<file path="config.mk">
export PLATFORM = ihp-sg13g2
export DESIGN_NAME = hd44780_lcd_sequencer
export DESIGN_NICKNAME = d
export VERILOG_FILES = /design/src/rtl/hd44780_lcd_sequencer.sv
export SDC_FILE = /design/constraint.sdc
export NUM_CORES = 1
export LEC_CHECK = 0
export BUFFER_PORTS_ARGS = -buffer_cell sg13g2_buf_2
export CORE_UTILIZATION = 35
export DETAILED_ROUTE_END_ITERATION = 8
export GPL_TIMING_DRIVEN = 0
export PLACE_DENSITY = 0.55
export SLEW_MARGIN = 25
export SYNTH_ARGS = -nofsm -noshare
export SYNTH_HDL_FRONTEND = slang
export SYNTH_SLANG_ARGS = --single-unit
</file>
<file path="constraint.sdc">
create_clock -name CLK_I -period 3.5 [get_ports CLK_I]
set_input_delay 0.525 -clock CLK_I [delete_from_list [all_inputs] [get_ports CLK_I]]
set_output_delay 0.525 -clock CLK_I [all_outputs]
set_load 0.02 [all_outputs]
</file>
<file path="src/rtl/hd44780_lcd_sequencer.sv">
// hd44780_lcd_sequencer
// Drives an HD44780 character LCD in 4-bit write-only mode. After reset it
// runs the power-on init sequence, then sends one host byte at a time as two
// E-pulsed nybbles followed by that command's execution delay.
//
// state     | meaning
// ----------+-------------------------------------------------------------
// PWR_WAIT  | power-on wait before the first init nybble
// INIT_NYB  | load the next lone init nybble (0x3,0x3,0x3,0x2)
// INIT_BYTE | load the next init byte (0x28,0x08,0x01,0x06,0x0C)
// NYB_SETUP | rs/data driven, E low (address setup)
// NYB_EHI   | E high
// NYB_ELO   | E low for the rest of the E cycle, rs/data held
// POST_WAIT | execution delay after the last nybble of a transfer
// IDLE      | initialized, o_ready=1, waiting for a host strobe
//
// Timing notes (edge k = k-th rising clock edge after the reference edge):
// - Every delay of N ticks is loaded as N-1 and counts down to 0.
// - lcd_e first goes high on edge DELAY_100MS+TICKS_TAS+1 after reset
//   release: the 100 ms wait, one INIT_NYB dispatch edge, then the setup.
// - Each init step costs one dispatch edge (INIT_NYB/INIT_BYTE) after its
//   predecessor's post-wait. Host bytes are dispatched straight from IDLE,
//   so o_ready is back exactly 1+2*(TAS+TCYCE)+post-wait cycles after the
//   accept edge.
// - Asserting RST_I drops lcd_e at once and restarts from PWR_WAIT.

module hd44780_lcd_sequencer #(
    parameter int TIMER_BITS  = 23,
    parameter int DELAY_100MS = 4800000,
    parameter int DELAY_4P1MS = 196800,
    parameter int DELAY_3MS   = 144000,
    parameter int DELAY_100US = 4800,
    parameter int DELAY_53US  = 2544,
    parameter int TICKS_TAS   = 3,
    parameter int TICKS_PWEH  = 22,
    parameter int TICKS_TCYCE = 48
) (
    input  logic       CLK_I,
    input  logic       RST_I,
    input  logic [7:0] i_byte,
    input  logic       i_rs,
    input  logic       i_strobe,
    output logic       o_ready,
    output logic       o_init_done,
    output logic       lcd_rs,
    output logic       lcd_e,
    output logic [3:0] lcd_data
);

    typedef enum logic [2:0] {
        PWR_WAIT,
        INIT_NYB,
        INIT_BYTE,
        NYB_SETUP,
        NYB_EHI,
        NYB_ELO,
        POST_WAIT,
        IDLE
    } state_t;

    localparam logic [TIMER_BITS-1:0] LD_100MS = TIMER_BITS'(DELAY_100MS - 1);
    localparam logic [TIMER_BITS-1:0] LD_4P1MS = TIMER_BITS'(DELAY_4P1MS - 1);
    localparam logic [TIMER_BITS-1:0] LD_3MS   = TIMER_BITS'(DELAY_3MS - 1);
    localparam logic [TIMER_BITS-1:0] LD_100US = TIMER_BITS'(DELAY_100US - 1);
    localparam logic [TIMER_BITS-1:0] LD_53US  = TIMER_BITS'(DELAY_53US - 1);
    localparam logic [TIMER_BITS-1:0] LD_TAS   = TIMER_BITS'(TICKS_TAS - 1);
    localparam logic [TIMER_BITS-1:0] LD_PWEH  = TIMER_BITS'(TICKS_PWEH - 1);
    localparam logic [TIMER_BITS-1:0] LD_ELO   = TIMER_BITS'(TICKS_TCYCE - TICKS_PWEH - 1);

    // Steps 0..3 are lone nybbles, 4..8 are full bytes.
    localparam logic [3:0] LAST_NYB_STEP  = 4'd3;
    localparam logic [3:0] LAST_INIT_STEP = 4'd8;

    state_t                r_state;
    logic [TIMER_BITS-1:0] r_cnt;
    logic [TIMER_BITS-1:0] r_wait;
    logic [3:0]            r_step;
    logic [3:0]            r_lo_nyb;
    logic                  r_last_nyb;
    logic                  r_ready;
    logic                  r_init_done;
    logic                  r_lcd_rs;
    logic                  r_lcd_e;
    logic [3:0]            r_lcd_data;
    logic                  w_cnt_zero;

    assign w_cnt_zero  = (r_cnt == '0);
    assign o_ready     = r_ready;
    assign o_init_done = r_init_done;
    assign lcd_rs      = r_lcd_rs;
    assign lcd_e       = r_lcd_e;
    assign lcd_data    = r_lcd_data;

    // Clear and home commands need the long execution delay.
    function automatic logic [TIMER_BITS-1:0] f_byte_wait(input logic rs, input logic [7:0] b);
        if (!rs && (b == 8'h01 || b == 8'h02 || b == 8'h03))
            return LD_3MS;
        return LD_53US;
    endfunction

    function automatic logic [3:0] f_init_nyb(input logic [3:0] step);
        return (step == LAST_NYB_STEP) ? 4'h2 : 4'h3;
    endfunction

    function automatic logic [TIMER_BITS-1:0] f_init_nyb_wait(input logic [3:0] step);
        case (step)
            4'd0:       return LD_4P1MS;
            4'd1, 4'd2: return LD_100US;
            default:    return LD_53US;
        endcase
    endfunction

    function automatic logic [7:0] f_init_byte(input logic [3:0] step);
        case (step)
            4'd4:    return 8'h28;
            4'd5:    return 8'h08;
            4'd6:    return 8'h01;
            4'd7:    return 8'h06;
            default: return 8'h0C;
        endcase
    endfunction

    // Sequencer FSM: init steps, nybble E-pulse timing, post-waits and host handshake.
    always_ff @(posedge CLK_I or posedge RST_I) begin
        if (RST_I) begin
            r_state     <= PWR_WAIT;
            r_cnt       <= LD_100MS;
            r_wait      <= '0;
            r_step      <= '0;
            r_lo_nyb    <= '0;
            r_last_nyb  <= 1'b0;
            r_ready     <= 1'b0;
            r_init_done <= 1'b0;
            r_lcd_rs    <= 1'b0;
            r_lcd_e     <= 1'b0;
            r_lcd_data  <= '0;
        end else begin
            case (r_state)
                PWR_WAIT: begin
                    if (w_cnt_zero)
                        r_state <= INIT_NYB;
                    else
                        r_cnt <= r_cnt - 1'b1;
                end

                INIT_NYB: begin
                    r_lcd_rs   <= 1'b0;
                    r_lcd_data <= f_init_nyb(r_step);
                    r_last_nyb <= 1'b1;
                    r_wait     <= f_init_nyb_wait(r_step);
                    r_cnt      <= LD_TAS;
                    r_state    <= NYB_SETUP;
                end

                INIT_BYTE: begin
                    r_lcd_rs   <= 1'b0;
                    r_lcd_data <= f_init_byte(r_step)[7:4];
                    r_lo_nyb   <= f_init_byte(r_step)[3:0];
                    r_last_nyb <= 1'b0;
                    r_wait     <= f_byte_wait(1'b0, f_init_byte(r_step));
                    r_cnt      <= LD_TAS;
                    r_state    <= NYB_SETUP;
                end

                NYB_SETUP: begin
                    if (w_cnt_zero) begin
                        r_lcd_e <= 1'b1;
                        r_cnt   <= LD_PWEH;
                        r_state <= NYB_EHI;
                    end else begin
                        r_cnt <= r_cnt - 1'b1;
                    end
                end

                NYB_EHI: begin
                    if (w_cnt_zero) begin
                        r_lcd_e <= 1'b0;
                        r_cnt   <= LD_ELO;
                        r_state <= NYB_ELO;
                    end else begin
                        r_cnt <= r_cnt - 1'b1;
                    end
                end

                NYB_ELO: begin
                    if (!w_cnt_zero) begin
                        r_cnt <= r_cnt - 1'b1;
                    end else if (!r_last_nyb) begin
                        r_lcd_data <= r_lo_nyb;
                        r_last_nyb <= 1'b1;
                        r_cnt      <= LD_TAS;
                        r_state    <= NYB_SETUP;
                    end else begin
                        r_cnt   <= r_wait;
                        r_state <= POST_WAIT;
                    end
                end

                POST_WAIT: begin
                    if (!w_cnt_zero) begin
                        r_cnt <= r_cnt - 1'b1;
                    end else if (r_init_done || r_step == LAST_INIT_STEP) begin
                        r_init_done <= 1'b1;
                        r_ready     <= 1'b1;
                        r_state     <= IDLE;
                    end else begin
                        r_step  <= r_step + 1'b1;
                        r_state <= (r_step < LAST_NYB_STEP) ? INIT_NYB : INIT_BYTE;
                    end
                end

                IDLE: begin
                    if (i_strobe && r_ready) begin
                        r_ready    <= 1'b0;
                        r_lcd_rs   <= i_rs;
                        r_lcd_data <= i_byte[7:4];
                        r_lo_nyb   <= i_byte[3:0];
                        r_last_nyb <= 1'b0;
                        r_wait     <= f_byte_wait(i_rs, i_byte);
                        r_cnt      <= LD_TAS;
                        r_state    <= NYB_SETUP;
                    end
                end

                default: begin
                    r_lcd_e <= 1'b0;
                    r_cnt   <= LD_100MS;
                    r_state <= PWR_WAIT;
                end
            endcase
        end
    end

endmodule

</file>
# ---- Word-level counts from Yosys, hierarchy flattened
# Index checks and enable logic that the tools add are counted.
dict set report word_totals {
  reg_bits 66
  output_inout_bits 8
  elab_cells 124
}
dict set report op_classes {
  add_sub_neg 2
  n_lt_le_gt_ge 1
  n_eq_ne 30
  n_mux 48
  bitwise 1
  n_reduce_logical 31
}
# op n
set op_table {}
lappend op_table {{$mux 23} 11}
lappend op_table {{$pmux 23 s6} 1}
lappend op_table {{$pmux 23 s3} 1}
lappend op_table {{$pmux 18 s2} 1}
lappend op_table {{$eq 8x2->1 const B} 4}
lappend op_table {{$mux 3} 8}
lappend op_table {{$pmux 6 s4} 1}
lappend op_table {{$logic_not 23->1} 1}
lappend op_table {{$sub 23x1->23 const B} 1}
lappend op_table {{$pmux 3 s7} 1}
lappend op_table {{$ne 2x2->1 const B} 9}
lappend op_table {{$eq 4x3->1 const B} 4}
lappend op_table {{$eq 8x1->1 const B} 2}
lappend op_table {{$mux 4} 4}
lappend op_table {{$pmux 4 s4} 1}
lappend op_table {{$eq 3x3->1 const B} 4}
lappend op_table {{$mux 1} 12}
lappend op_table {{$reduce_and 3->1} 4}
lappend op_table {{$eq 4x2->1 const B} 2}
lappend op_table {{$mux 8} 1}
lappend op_table {{$pmux 4 s2} 1}
lappend op_table {{$reduce_and 2->1} 4}
lappend op_table {{$reduce_and 4->1} 2}
lappend op_table {{$reduce_bool 2->1} 4}
lappend op_table {{19 further kinds} 29}

# ---- Depth between registers and ports, before layout
# Gate-level depths: netlist (run 1).
dict set report depth {
  word_depth 10
  mapped_depth 8
  ltp_nobuf 6
}

# ---- Least setup slack after synthesis (run 1)
# OpenSTA, ideal clock, no wires.
dict set report synth_timing {
  path_type {reg-to-reg}
  start {register r_cnt[0]}
  end {register r_step[3]}
  setup_time_ns 0.123
  arrival_ns 1.306
  t_required_ns 3.377
  setup_slack_ns 2.071
  path_stages_with_launch 9
  path_buffers 2
  path_cell_list {dfrbpq_1 nand4_1 or2_1 buf_4 or4_1 buf_4 nor4_2 nand3_1 xnor2_1}
}
dict set report synth_via {
  elab_chain_len 2
}
# item line
set synth_rtl {}
lappend synth_rtl {{start, declared} 75} ;# logic [TIMER_BITS-1:0] r_cnt;
lappend synth_rtl {{start signal, assigned} 143} ;# r_cnt <= r_cnt - 1'b1;
lappend synth_rtl {{start signal, assigned} 171} ;# r_cnt <= r_cnt - 1'b1;
lappend synth_rtl {{start signal, assigned} 181} ;# r_cnt <= r_cnt - 1'b1;
lappend synth_rtl {{$logic_not 23->1} 87} ;# assign w_cnt_zero = (r_cnt == '0);
lappend synth_rtl {{$reduce_and 3->1 (no source line)} --}
lappend synth_rtl {{end signal, assigned} 207} ;# r_step <= r_step + 1'b1;
lappend synth_rtl {{end, declared} 77} ;# logic [3:0] r_step;
# Every way passes these cells.
# A chain may end at the register's enable or synchronous reset.

# ---- Worst setup path in the final report (run 1)
dict set report layout_timing {
  start {register r_state[0]}
  end {register r_cnt[4]}
}
dict set report layout_via {
  elab_chain_len 4
  elab_cells_between_ends 14
  cone_classes {eq/ne: 9; mux: 1; reduce/logical: 4}
}
# item line
set layout_rtl {}
lappend layout_rtl {{start, declared} 74} ;# state_t r_state;
lappend layout_rtl {{start signal, assigned} 208} ;# r_state <= (r_step < LAST_NYB_STEP) ? INIT_NYB : INIT_BYTE;
lappend layout_rtl {{$eq 3x3->1 / $logic_not 3->1 (equally long branches)} 138} ;# case (r_state)
lappend layout_rtl {{$reduce_or 2->1 (no source line)} --}
lappend layout_rtl {{$ne 2x2->1 (no source line)} --}
lappend layout_rtl {{$reduce_and 2->1 (no source line)} --}
# Parallel ways exist; a longest one is shown, timed or not.

==> results of run 1 <==
## logic make-up after synthesis
logic type / synth area share
DFF: 0.456
xor gates and xnor gates: 0.0130
buffers and inverters: 0.0494
AOI/OAI and AO/OA: 0.188
and+or+nand+nor: 0.271
muxes: 0.0227
## flip-flops by register name, indices dropped and copies added, names as in the netlist
register     flops
lcd_data         4
lcd_e            1
lcd_rs           1
o_init_done      1
o_ready          1
r_cnt           23
r_last_nyb       1
r_lo_nyb         4
r_state          3
r_step           4
r_wait           9
## cell type report
class | count | area (um^2) | area share
buffer | 16 | 140 | 0.0230
timing repair buffer | 42 | 339 | 0.0558
clock buffer | 9 | 131 | 0.0215
inverter | 25 | 136 | 0.0224
multi-input combinational | 285 | 2770 | 0.455
clock inverter | 4 | 21.8 | 0.00358
sequential | 52 | 2550 | 0.419
## layer usage
metal	GRT usage	routed length, um
Metal5	0	6
Metal3	0.107	5510
Metal2	0.160	5920
Metal4	0.00210	569
## power by group through the flow
stage | clock network (mW) | logic, mW | registers (mW)
floorplan | 0 | 0.00744 | 0.770
global placement | 0 | 0.0150 | 0.771
detailed placement | 0 | 0.0180 | 0.769
CTS | 0.246 | 0.0181 | 0.758
global route | 0.270 | 0.0197 | 0.757
finish | 0.235 | 0.0175 | 0.759
## how the worst min path moves through the flow
stage                 from     endpoint  slack, ns
3_3_place_gp   r_lo_nyb[1]  r_lo_nyb[1]       0.28
6_report        r_wait[16]    r_cnt[16]       0.29
5_1_grt         r_wait[16]    r_cnt[16]       0.31
2_1_floorplan   r_wait[16]    r_cnt[16]       0.26
4_1_cts         r_wait[16]    r_cnt[16]       0.30
3_5_place_dp   r_lo_nyb[1]  r_lo_nyb[1]       0.28
## layout by cell type, fill, tap and decap left out
cell type	netlist	layout
a21o_1	12	12
a21oi_1	38	38
a21oi_2	1	1
a221oi_1	13	13
a22oi_1	8	8
and2_1	10	10
and3_1	3	3
and4_1	1	1
buf_1	9	32
buf_2	5	24
buf_4	2	11
dfrbpq_1	52	52
inv_1	25	29
mux2_1	7	7
nand2_1	41	41
nand2b_1	10	10
nand3_1	20	20
nand3b_1	2	2
nand4_1	5	5
nor2_1	38	38
nor2b_1	7	7
nor2b_2	1	1
nor3_1	12	12
nor4_1	12	12
nor4_2	2	2
o21ai_1	29	29
or2_1	5	5
or3_1	1	1
or4_1	2	2
xnor2_1	4	4
xor2_1	1	1
==> flow_metrics.py, run 1 <==
metrics = {
    "outcome": {
        "outcome": "completed",
    },
    "final_layout": {
        "layout-drive-gt1-share": 0.0901,
        "area_growth_pct": 8.80,
        "stdcell_count": 433,
        "stdcell_area_mm2": 0.00608,
        "final_net_count": 443,
        "n_fill_cell": 1034,
        "diodes": 0,
        "final_util": 0.388,
    },
    "route": {
        "drc": 0,
        "routed_wl_um": 12000,
        "routed_via_density": 6.80,
        "drt_iter0_markers": 220,
        "routed-via-count": 2946,
        "drt.antenna.violating_nets": 0,
        "wl_per_cell_um": 27.7,
        "first_pass_iters": 4,
    },
    "placed_design": {
        "gp_congestion": 0.501,
        "dp_cells": 420,
        "portBuffers": 19,
        "dpl_cell_area_mm2": 0.00593,
        "dp_worst_setup_slack_ns": 1.53,
        "place_hpwl_um": 9350,
    },
    "clocking": {
        "cts.path.max_buffers": 2,
        "insertion_delay_ns": 0.24,
        "cts_hold_buf": 0,
        "postCtsResizedCells": 0,
        "cts_tree": "built",
        "cts_max_level": 3,
        "cts.sinks": 52,
        "post-cts-setup-buffers": 0,
        "clk_pin_slew_ns": 0.05,
        "cts_inserted_buffers": 9,
        "cts-root-buf": "buf_4",
    },
    "die": {
        "rows": 33,
        "ios": 20,
        "start_util": 0.356,
        "dieArea_mm2": 0.0260,
        "n_tap_cell": 0,
        "core-area_mm2": 0.0157,
        "die_h_um": 161,
        "fp.dieW_um": 161,
    },
    "yosys": {
        "ys_ff_latch": 52,
        "synth_top_area_share": 0.456,
        "ys.flop_type": "dfrbpq_1",
        "yosysMostFrequentCell": "dfrbpq_1",
        "synth.area.top_cells": "dfrbpq_1 46%, a21oi_1 6.2%, nand2_1 5.3%, nor2_1 4.9%, o21ai_1 4.7%",
        "synth_common_cells": "52 x dfrbpq_1, 41 x nand2_1, 38 x a21oi_1, 38 x nor2_1, 29 x o21ai_1",
        "syn_inst": 378,
        "synthDistinctLibCells": 31,
        "yosys_warnings": 1,
        "ys_seq_area_frac": 0.456,
        "synth_area_mm2": 0.00559,
        "synth_area_leader_cell": "dfrbpq_1",
        "synth_area_per_cell_um2": 14.8,
        "synth_fp_nets": 390,
    },
    "sta": {
        "worst_slack_ns": 1.50,
        "tns_ns": 0,
        "drv_fanout": 0,
        "slew_headroom": 0.829,
        "worst_pin_slew_ns": 0.430,
        "fmax_mhz": 500,
        "finalCriticalPeriod_ns": 2.00,
        "maxSlewViolCount": 0,
        "holdWs_ns": 0.287,
        "setup_violations": 0,
        "clock_skew_ns": 0.00853,
        "post-route-period-util": 0.571,
        "rsz0062_at_grt": "false",
        "hold_viol": 0,
    },
    "setup_path": {
        "slowest_delay_ns": 0.39,
        "reg2regPathDepth": 8,
        "cp-startpoint": "r_state[0]",
        "worstPathMaxFanout": 8,
        "path_buf_inv": 4,
        "worst_ep_required_time_ns": 3.60,
        "endpoint_kind": "flop",
        "crit_path_end": "r_cnt[4]",
        "path_class": "flop to flop",
        "cp_top_family": "simple AND/OR/NAND/NOR gates",
        "ff2ff_setup_slack_ns": 1.50,
        "crit_path_cell_trace": "buf_2, buf_1, nand3_1, nor2b_1, a21oi_1, buf_2, buf_1, a221oi_1",
        "cp.depth": 8,
        "reg2reg_to": "r_cnt[4]",
        "reg2reg_from": "r_state[0]",
        "crit_slowest_cell": "nor2b_1",
        "start_kind": "flop",
        "arrival_ns": 2.10,
    },
    "global_routing": {
        "gr-usage-all-layers": 0.0657,
        "grt_pass1_vias": 3018,
        "grt_pass1_wl_um": 19400,
        "grt_antenna_before_repair": 0,
        "grt_start_max_net_pins": 9,
        "overflow": 0,
    },
    "power": {
        "p_seq_frac": 0.750,
        "netSwitchingPower_mw": 0.147,
        "leakagePower_nw": 615,
        "ir_worst_vdd_v": 0.00216,
        "power_mw": 1.01,
        "clock_power_share": 0.232,
        "power_density_mw_per_mm2": 166,
        "comb_power_share": 0.017,
        "sw_frac_of_total": 0.146,
        "internal-power_mw": 0.863,
    },
    "min_path": {
        "min_path_cells": 1,
        "min_path_type": "flop to flop",
    },
    "flow_run": {
        "maxCapViolations": 0,
    },
}
(Power assumes the default switching activity.)
==> inputs of run 2 (changes only) <==
--- a/config.mk
+++ b/config.mk
@@ -5,11 +5,12 @@
 export SDC_FILE = /design/constraint.sdc
 export NUM_CORES = 1
 export LEC_CHECK = 0
+export ABC_AREA = 1
 export BUFFER_PORTS_ARGS = -buffer_cell sg13g2_buf_2
 export CORE_UTILIZATION = 35
 export DETAILED_ROUTE_END_ITERATION = 8
 export GPL_TIMING_DRIVEN = 0
-export PLACE_DENSITY = 0.55
+export PLACE_DENSITY = 0.58
 export SLEW_MARGIN = 25
 export SYNTH_ARGS = -nofsm -noshare
 export SYNTH_HDL_FRONTEND = slang
==> constraint.sdc (replaced) <==
create_clock -name CLK_I -period 1.7 [get_ports CLK_I]
set_input_delay 0.255 -clock CLK_I [delete_from_list [all_inputs] [get_ports CLK_I]]
set_output_delay 0.255 -clock CLK_I [all_outputs]
set_load 0.02 [all_outputs]
==> run 2 against run 1 <==
Compared with the run above:
- the run now ends with setup timing unresolved
- register-to-register slack worse by 1.7 ns
- sequential power grew to 3.2 times the previous value
- clock power is 120% higher
- clock skew is 0.00099 ns lower
- sequential share of layout area is 3.2 points lower
- core utilization is 5.6 points higher
- hold slack worse by 0.095 ns
- critical path type unchanged
- critical endpoint is now lcd_data[3]
- highest routed layer is now Metal4
==> flow_metrics.py, run 2 <==
metrics = {
    "yosys": {
        "synth_common_cells": "91 x nand2_1, 54 x inv_1, 52 x dfrbpq_1",
        "synthDistinctLibCells": 26,
        "synth_top_area_share": 0.479,
        "synth_fp_nets": 398,
        "syn_inst": 386,
        "synth_area_leader_cell": "dfrbpq_1",
        "synth_area_mm2": 0.00532,
        "ys_ff_latch": 52,
        "synth_area_per_cell_um2": 13.8,
        "ys_seq_area_frac": 0.479,
        "ys.flop_type": "dfrbpq_1",
        "yosysMostFrequentCell": "nand2_1",
        "synth.area.top_cells": "dfrbpq_1 48%, nand2_1 12%, o21ai_1 7.5%, nor2_1 5.6%, inv_1 5.5%",
        "yosys_warnings": 1,
    },
    "global_routing": {
        "grt_most_used_layer": "Metal2",
        "metal3_usage": 0.108,
        "grt_start_max_net_pins": 9,
        "grt_pass1_vias": 3002,
        "grt_antenna_before_repair": 0,
        "metal2_usage": 0.159,
        "grt_pass1_wl_um": 18600,
        "overflow": 0,
        "metal4_usage": 0,
        "gr-usage-all-layers": 0.0655,
    },
    "sta": {
        "worst_pin_slew_ns": 0.291,
        "finalCriticalPeriod_ns": 1.94,
        "hold_viol": 0,
        "setup_violations": 37,
        "slew_headroom": 0.884,
        "rsz0062_at_grt": "true",
        "worst_slack_ns": -0.241,
        "post-route-period-util": 1.14,
        "fmax_mhz": 515,
        "drv_fanout": 0,
        "clock_skew_ns": 0.00754,
        "maxSlewViolCount": 0,
    },
    "setup_path": {
        "arrival_ns": 2.06,
        "crit_slowest_cell": "nand4_1",
        "worstPathMaxFanout": 4,
        "crit_path_cell_trace": "buf_1, buf_2, nand3_1, nor3_2, nand4_1, nor3_2, nand4_1, buf_2, nor3_2, nand4_1, nand2_2, nand3_1, buf_4, nand2_2, nand2_1",
        "path_buf_inv": 4,
        "start_kind": "flop",
        "cp_top_family": "simple AND/OR/NAND/NOR gates",
        "endpoint_kind": "flop",
        "path_class": "flop to flop",
        "worst_ep_required_time_ns": 1.82,
        "slowest_delay_ns": 0.21,
    },
    "die": {
        "ios": 20,
        "rows": 32,
        "die_h_um": 158,
        "start_util": 0.358,
        "fp.dieW_um": 158,
        "core-area_mm2": 0.0149,
        "n_tap_cell": 0,
        "dieArea_mm2": 0.0251,
    },
    "clocking": {
        "insertion_delay_ns": 0.24,
        "cts_hold_buf": 0,
        "cts.path.max_buffers": 2,
        "cts.sinks": 52,
        "cts_tree": "built",
        "clk_pin_slew_ns": 0.05,
        "cts_inserted_buffers": 9,
        "cts-root-buf": "buf_4",
        "cts_max_level": 3,
    },
    "placed_design": {
        "place_hpwl_um": 7880,
        "portBuffers": 19,
        "dp_cells": 421,
        "gp_congestion": 0.501,
        "dpl_cell_area_mm2": 0.00562,
    },
    "final_layout": {
        "stdcell_area_mm2": 0.00660,
        "largest_register_ffs": 23,
        "seq_area_mm2": 0.00255,
        "final_common_cell": "nand2_1",
        "area_growth_pct": 24.0,
        "n_fill_cell": 935,
        "layout-drive-gt1-share": 0.199,
        "top_regs": "r_cnt x23, r_wait x9",
        "diodes": 0,
        "stdcell_count": 503,
        "multi_input_area_mm2": 0.00253,
        "final_net_count": 510,
        "regMostFlops": "r_cnt",
        "layout_common_cells": "71 x nand2_1, 66 x buf_1, 53 x inv_1, 49 x dfrbpq_1, 44 x o21ai_1",
    },
    "power": {
        "sw_frac_of_total": 0.338,
        "ir_worst_vdd_v": 0.0119,
        "leakagePower_nw": 546,
        "p_seq_frac": 0.482,
        "power_density_mw_per_mm2": 759,
        "clock_power_share": 0.101,
        "comb_power_share": 0.417,
        "netSwitchingPower_mw": 1.70,
        "internal-power_mw": 3.31,
    },
    "route": {
        "routed_via_density": 5.84,
        "wl_per_cell_um": 23.0,
        "drt.antenna.violating_nets": 0,
        "first_pass_iters": 4,
        "routed_wl_um": 11600,
        "drc": 0,
        "routed-via-count": 2938,
        "drt_iter0_markers": 219,
    },
    "flow_run": {
        "maxCapViolations": 0,
    },
    "outcome": {
        "outcome": "finished, violations left",
        "violations": "setup timing",
    },
    "min_path": {
        "min_path_type": "input pin to flop",
    },
}
run 2: final timing paths:
path | depth (start not counted) | slack, ns | to | startpoint
setup / recovery | 15 | -0.24 | lcd_data[3] | r_cnt[0]
hold / removal | 3 | 0.19 | r_lo_nyb[0] | i_byte[0]
setup reg to reg | 15 | -0.24 | lcd_data[3] | r_cnt[0]
hold reg to reg | 2 | 0.30 | lcd_data[0] | lcd_data[0]
max in group asynchronous | 5 | 0.79 | r_wait[17] | RST_I
min in group asynchronous | 3 | 0.39 | r_step[0] | RST_I
run 2: timing repair:
action	in CTS	in global routing
gates resized for setup	44	21
setup buffers	67	11
pin swaps	27	23
endpoints found under the setup margin	46	46
run 2: power groups by stage:
| stage | sequential [mW] | clock, mW | combinational, mW |
|---|---|---|---|
| floorplan | 2.42 | 0 | 1.11 |
| global placement | 2.43 | 0 | 1.50 |
| detailed placement | 2.43 | 0 | 1.57 |
| CTS | 2.41 | 0.518 | 1.97 |
| global route | 2.45 | 0.567 | 2.34 |
| finish | 2.42 | 0.506 | 2.09 |
run 2: cells by family after synthesis:
| family | count (synthesis) | share of synthesized area |
|---|---|---|
| buffers and inverters | 60 | 0.0651 |
| AND/OR/NAND/NOR | 193 | 0.302 |
| AO/OA/AOI/OAI | 69 | 0.121 |
| flip-flops | 52 | 0.479 |
| XOR/XNOR | 12 | 0.0327 |
run 2: cell type report:
| class | instances | area share |
|---|---|---|
| clock inverter | 4 | 0.00330 |
| clock buffer | 12 | 0.0231 |
| sequential | 52 | 0.387 |
| multi-input combinational | 274 | 0.384 |
| inverter | 56 | 0.0487 |
| buffer | 4 | 0.00825 |
| timing repair buffer | 101 | 0.146 |
run 2: worst reg2reg max path, stage by stage (launching register included):
cell and delay (ns):
dfrbpq_2 0.20, buf_1 0.07, buf_2 0.07, nand3_1 0.10, nor3_2 0.13, nand4_1 0.21
nor3_2 0.12, nand4_1 0.15, buf_2 0.13, nor3_2 0.09, nand4_1 0.19, nand2_2 0.08
nand3_1 0.08, buf_4 0.11, nand2_2 0.04, nand2_1 0.05
run 2: routing by layer:
metal	wire length, um	up-vias
Metal1	-	1526
Metal2	6080	1335
Metal3	5140	77
Metal4	347	0
Metal5	0	-
run 2: through the flow:
stage / power [mW] / utilization / hold slack (ns) / worst slack [ns] / TNS (ns)
after global placement: 3.94 / 0.370 / 0.284 / -0.533 / -23.42
after global routing: 5.36 / 0.444 / 0.164 / -0.399 / -11.91
after CTS: 4.89 / 0.434 / 0.182 / -0.174 / -4.50
after detailed placement: 4.00 / 0.378 / 0.285 / -0.659 / -21.04
after floorplan: 3.53 / - / 0.268 / -0.0616 / -0.595
final: 5.01 / 0.444 / 0.192 / -0.241 / -6.43
==> inputs of run 3 (changes only) <==
--- a/config.mk
+++ b/config.mk
@@ -5,12 +5,12 @@
 export SDC_FILE = /design/constraint.sdc
 export NUM_CORES = 1
 export LEC_CHECK = 0
-export ABC_AREA = 1
 export BUFFER_PORTS_ARGS = -buffer_cell sg13g2_buf_2
+export CORE_MARGIN = 20
 export CORE_UTILIZATION = 35
 export DETAILED_ROUTE_END_ITERATION = 8
 export GPL_TIMING_DRIVEN = 0
-export PLACE_DENSITY = 0.58
+export PLACE_DENSITY = 0.5
 export SLEW_MARGIN = 25
 export SYNTH_ARGS = -nofsm -noshare
 export SYNTH_HDL_FRONTEND = slang
==> run 3 against run 2 <==
Compared with the run above:
- largest power group unchanged
- sequential share of layout area increased by 1.9 points
- via count increased by 4.1%
- hold slack got worse by 0.0023 ns
- largest cell class is now multi-input gates
- fmax increased by 20%
- flip-flop and latch count unchanged
- clock skew increased by 0.0011 ns
- sequential power decreased by 36%
- clock power decreased by 3%
- die area increased by 10%
- highest routed layer unchanged
- the flow now finishes without violations
- wire length increased by 12%
- critical endpoint is now r_step[3]
==> flow_metrics.py, run 3 (same netlist as run 1, synthesis figures left out) <==
metrics = {
    "outcome": {
        "outcome": "completed",
    },
    "sta": {
        "worst_pin_slew_ns": 0.391,
        "hold_viol": 0,
        "tns_ns": 0,
        "finalCriticalPeriod_ns": 1.62,
        "post-route-period-util": 0.954,
        "clock_skew_ns": 0.00862,
        "fmax_mhz": 616,
        "slew_headroom": 0.844,
        "maxSlewViolCount": 0,
        "setup_violations": 0,
        "drv_fanout": 0,
    },
    "route": {
        "routed_wl_um": 13000,
        "drt_iter0_markers": 190,
        "drt.antenna.violating_nets": 0,
        "wl_per_cell_um": 29.0,
        "routed-via-count": 3057,
        "routed_via_density": 6.84,
        "first_pass_iters": 4,
        "drc": 0,
    },
    "global_routing": {
        "grt_pass1_wl_um": 20200,
        "overflow": 0,
        "grt_start_max_net_pins": 9,
        "grt_pass1_vias": 3141,
        "grt_antenna_before_repair": 0,
        "gr-usage-all-layers": 0.0641,
    },
    "die": {
        "core-area_mm2": 0.0152,
        "dieArea_mm2": 0.0277,
        "ios": 20,
        "rows": 32,
        "start_util": 0.367,
        "n_tap_cell": 0,
        "fp.dieW_um": 166,
        "die_h_um": 166,
    },
    "final_layout": {
        "area_growth_pct": 12.4,
        "top_regs": "r_cnt x23, r_wait x9",
        "multi_input_area_mm2": 0.00283,
        "layout_common_cells": "51 x dfrbpq_1, 39 x nand2_1, 37 x nor2_1, 37 x a21oi_1, 35 x buf_1",
        "regMostFlops": "r_cnt",
        "diodes": 0,
        "final_net_count": 457,
        "n_fill_cell": 986,
        "final_common_cell": "dfrbpq_1",
        "layout-drive-gt1-share": 0.134,
        "stdcell_area_mm2": 0.00628,
        "seq_area_mm2": 0.00255,
        "largest_register_ffs": 23,
    },
    "setup_path": {
        "worstPathMaxFanout": 8,
        "arrival_ns": 1.75,
        "path_buf_inv": 4,
        "start_kind": "flop",
        "crit_slowest_cell": "dfrbpq_1",
        "cp_top_family": "simple AND/OR/NAND/NOR gates",
        "crit_path_cell_trace": "nand3_1, or2_1, buf_4, buf_2, or4_1, buf_4, nor4_2, buf_2, nand3_1, xnor2_1",
        "endpoint_kind": "flop",
        "worst_ep_required_time_ns": 1.83,
        "path_class": "flop to flop",
        "slowest_delay_ns": 0.27,
    },
    "clocking": {
        "cts.sinks": 52,
        "cts_inserted_buffers": 9,
        "clk_pin_slew_ns": 0.05,
        "cts_tree": "built",
        "cts_hold_buf": 0,
        "insertion_delay_ns": 0.24,
        "cts.path.max_buffers": 2,
        "cts_max_level": 3,
        "cts-root-buf": "buf_4",
    },
    "placed_design": {
        "portBuffers": 19,
        "gp_congestion": 0.506,
        "place_hpwl_um": 9800,
        "dpl_cell_area_mm2": 0.00593,
    },
    "power": {
        "leakagePower_nw": 574,
        "power_density_mw_per_mm2": 333,
        "ir_worst_vdd_v": 0.00465,
    },
    "flow_run": {
        "maxCapViolations": 0,
    },
    "min_path": {
        "min_path_type": "input pin to flop",
    },
}
run 3: changes by cell type in the layout (fill, tap and decap cells not counted), moves of 10 or more:
cell and change:
a21o_1 +10, a21oi_1 +19, a221oi_1 +12, buf_1 -31, inv_1 -24, nand2_1 -32, nand2_2 -21, nand2b_1 +10
o21ai_1 -15
run 3: power breakdown:
group          internal, mW  total (mW)  switching [mW]
logic                0.0124      0.0373          0.0248
registers              1.56        1.56               0
clock network         0.203       0.493           0.290
run 3: worst reg2reg max path: stages, from the launching register on:
cell and delay [ns]:
dfrbpq_1 0.27, nand3_1 0.16, or2_1 0.14, buf_4 0.08
buf_2 0.11, or4_1 0.22, buf_4 0.11, nor4_2 0.09
buf_2 0.13, nand3_1 0.10, xnor2_1 0.10
run 3: per-layer routing:
layer	vias to the layer above	wire length (um)	global-route usage
Metal4	0	296	0.000324
Metal5	-	0	0
Metal2	1484	6430	0.151
Metal1	1511	-	-
Metal3	62	6240	0.109
run 3: final cells by class:
cell class	count	area share
multi-input combinational	285	0.450
sequential	52	0.406
buffer	15	0.0211
timing repair buffer	57	0.0771
inverter	25	0.0217
clock buffer	9	0.0208
clock inverter	4	0.00347
run 3: path summary, 6_finish.rpt:
| check | slack [ns] | start | cells after the start | end |
|---|---|---|---|---|
| hold / removal | 0.19 | i_byte[0] | 3 | r_lo_nyb[0] |
| setup reg to reg | 0.08 | r_cnt[5] | 10 | r_step[3] |
| setup / recovery | 0.08 | r_cnt[5] | 10 | r_step[3] |
| min in group asynchronous | 0.47 | RST_I | 3 | o_init_done |
| max in group asynchronous | 0.67 | RST_I | 5 | r_wait[11] |
| hold reg to reg | 0.29 | r_wait[16] | 1 | r_cnt[16] |
run 3: what timing repair did:
action,4_1_cts,5_1_grt
setup buffers,5,10
setup endpoints to repair,36,32
gates resized for setup,8,12
cloned,0,0
pin swaps,1,7
endpoints found under the hold margin,0,0
run 3: metrics by stage:
stage / utilization / instances / worst slack, ns / total power, mW / hold slack [ns]
floorplan: - / 378 / 0.271 / 1.60 / 0.257
global placement: 0.379 / 397 / -0.169 / 1.62 / 0.278
detailed placement: 0.390 / 420 / -0.300 / 1.62 / 0.282
CTS: 0.404 / 438 / 0.0106 / 2.11 / 0.178
global route: 0.413 / 447 / -0.00574 / 2.15 / 0.187
finish: 0.413 / 447 / 0.0778 / 2.09 / 0.189
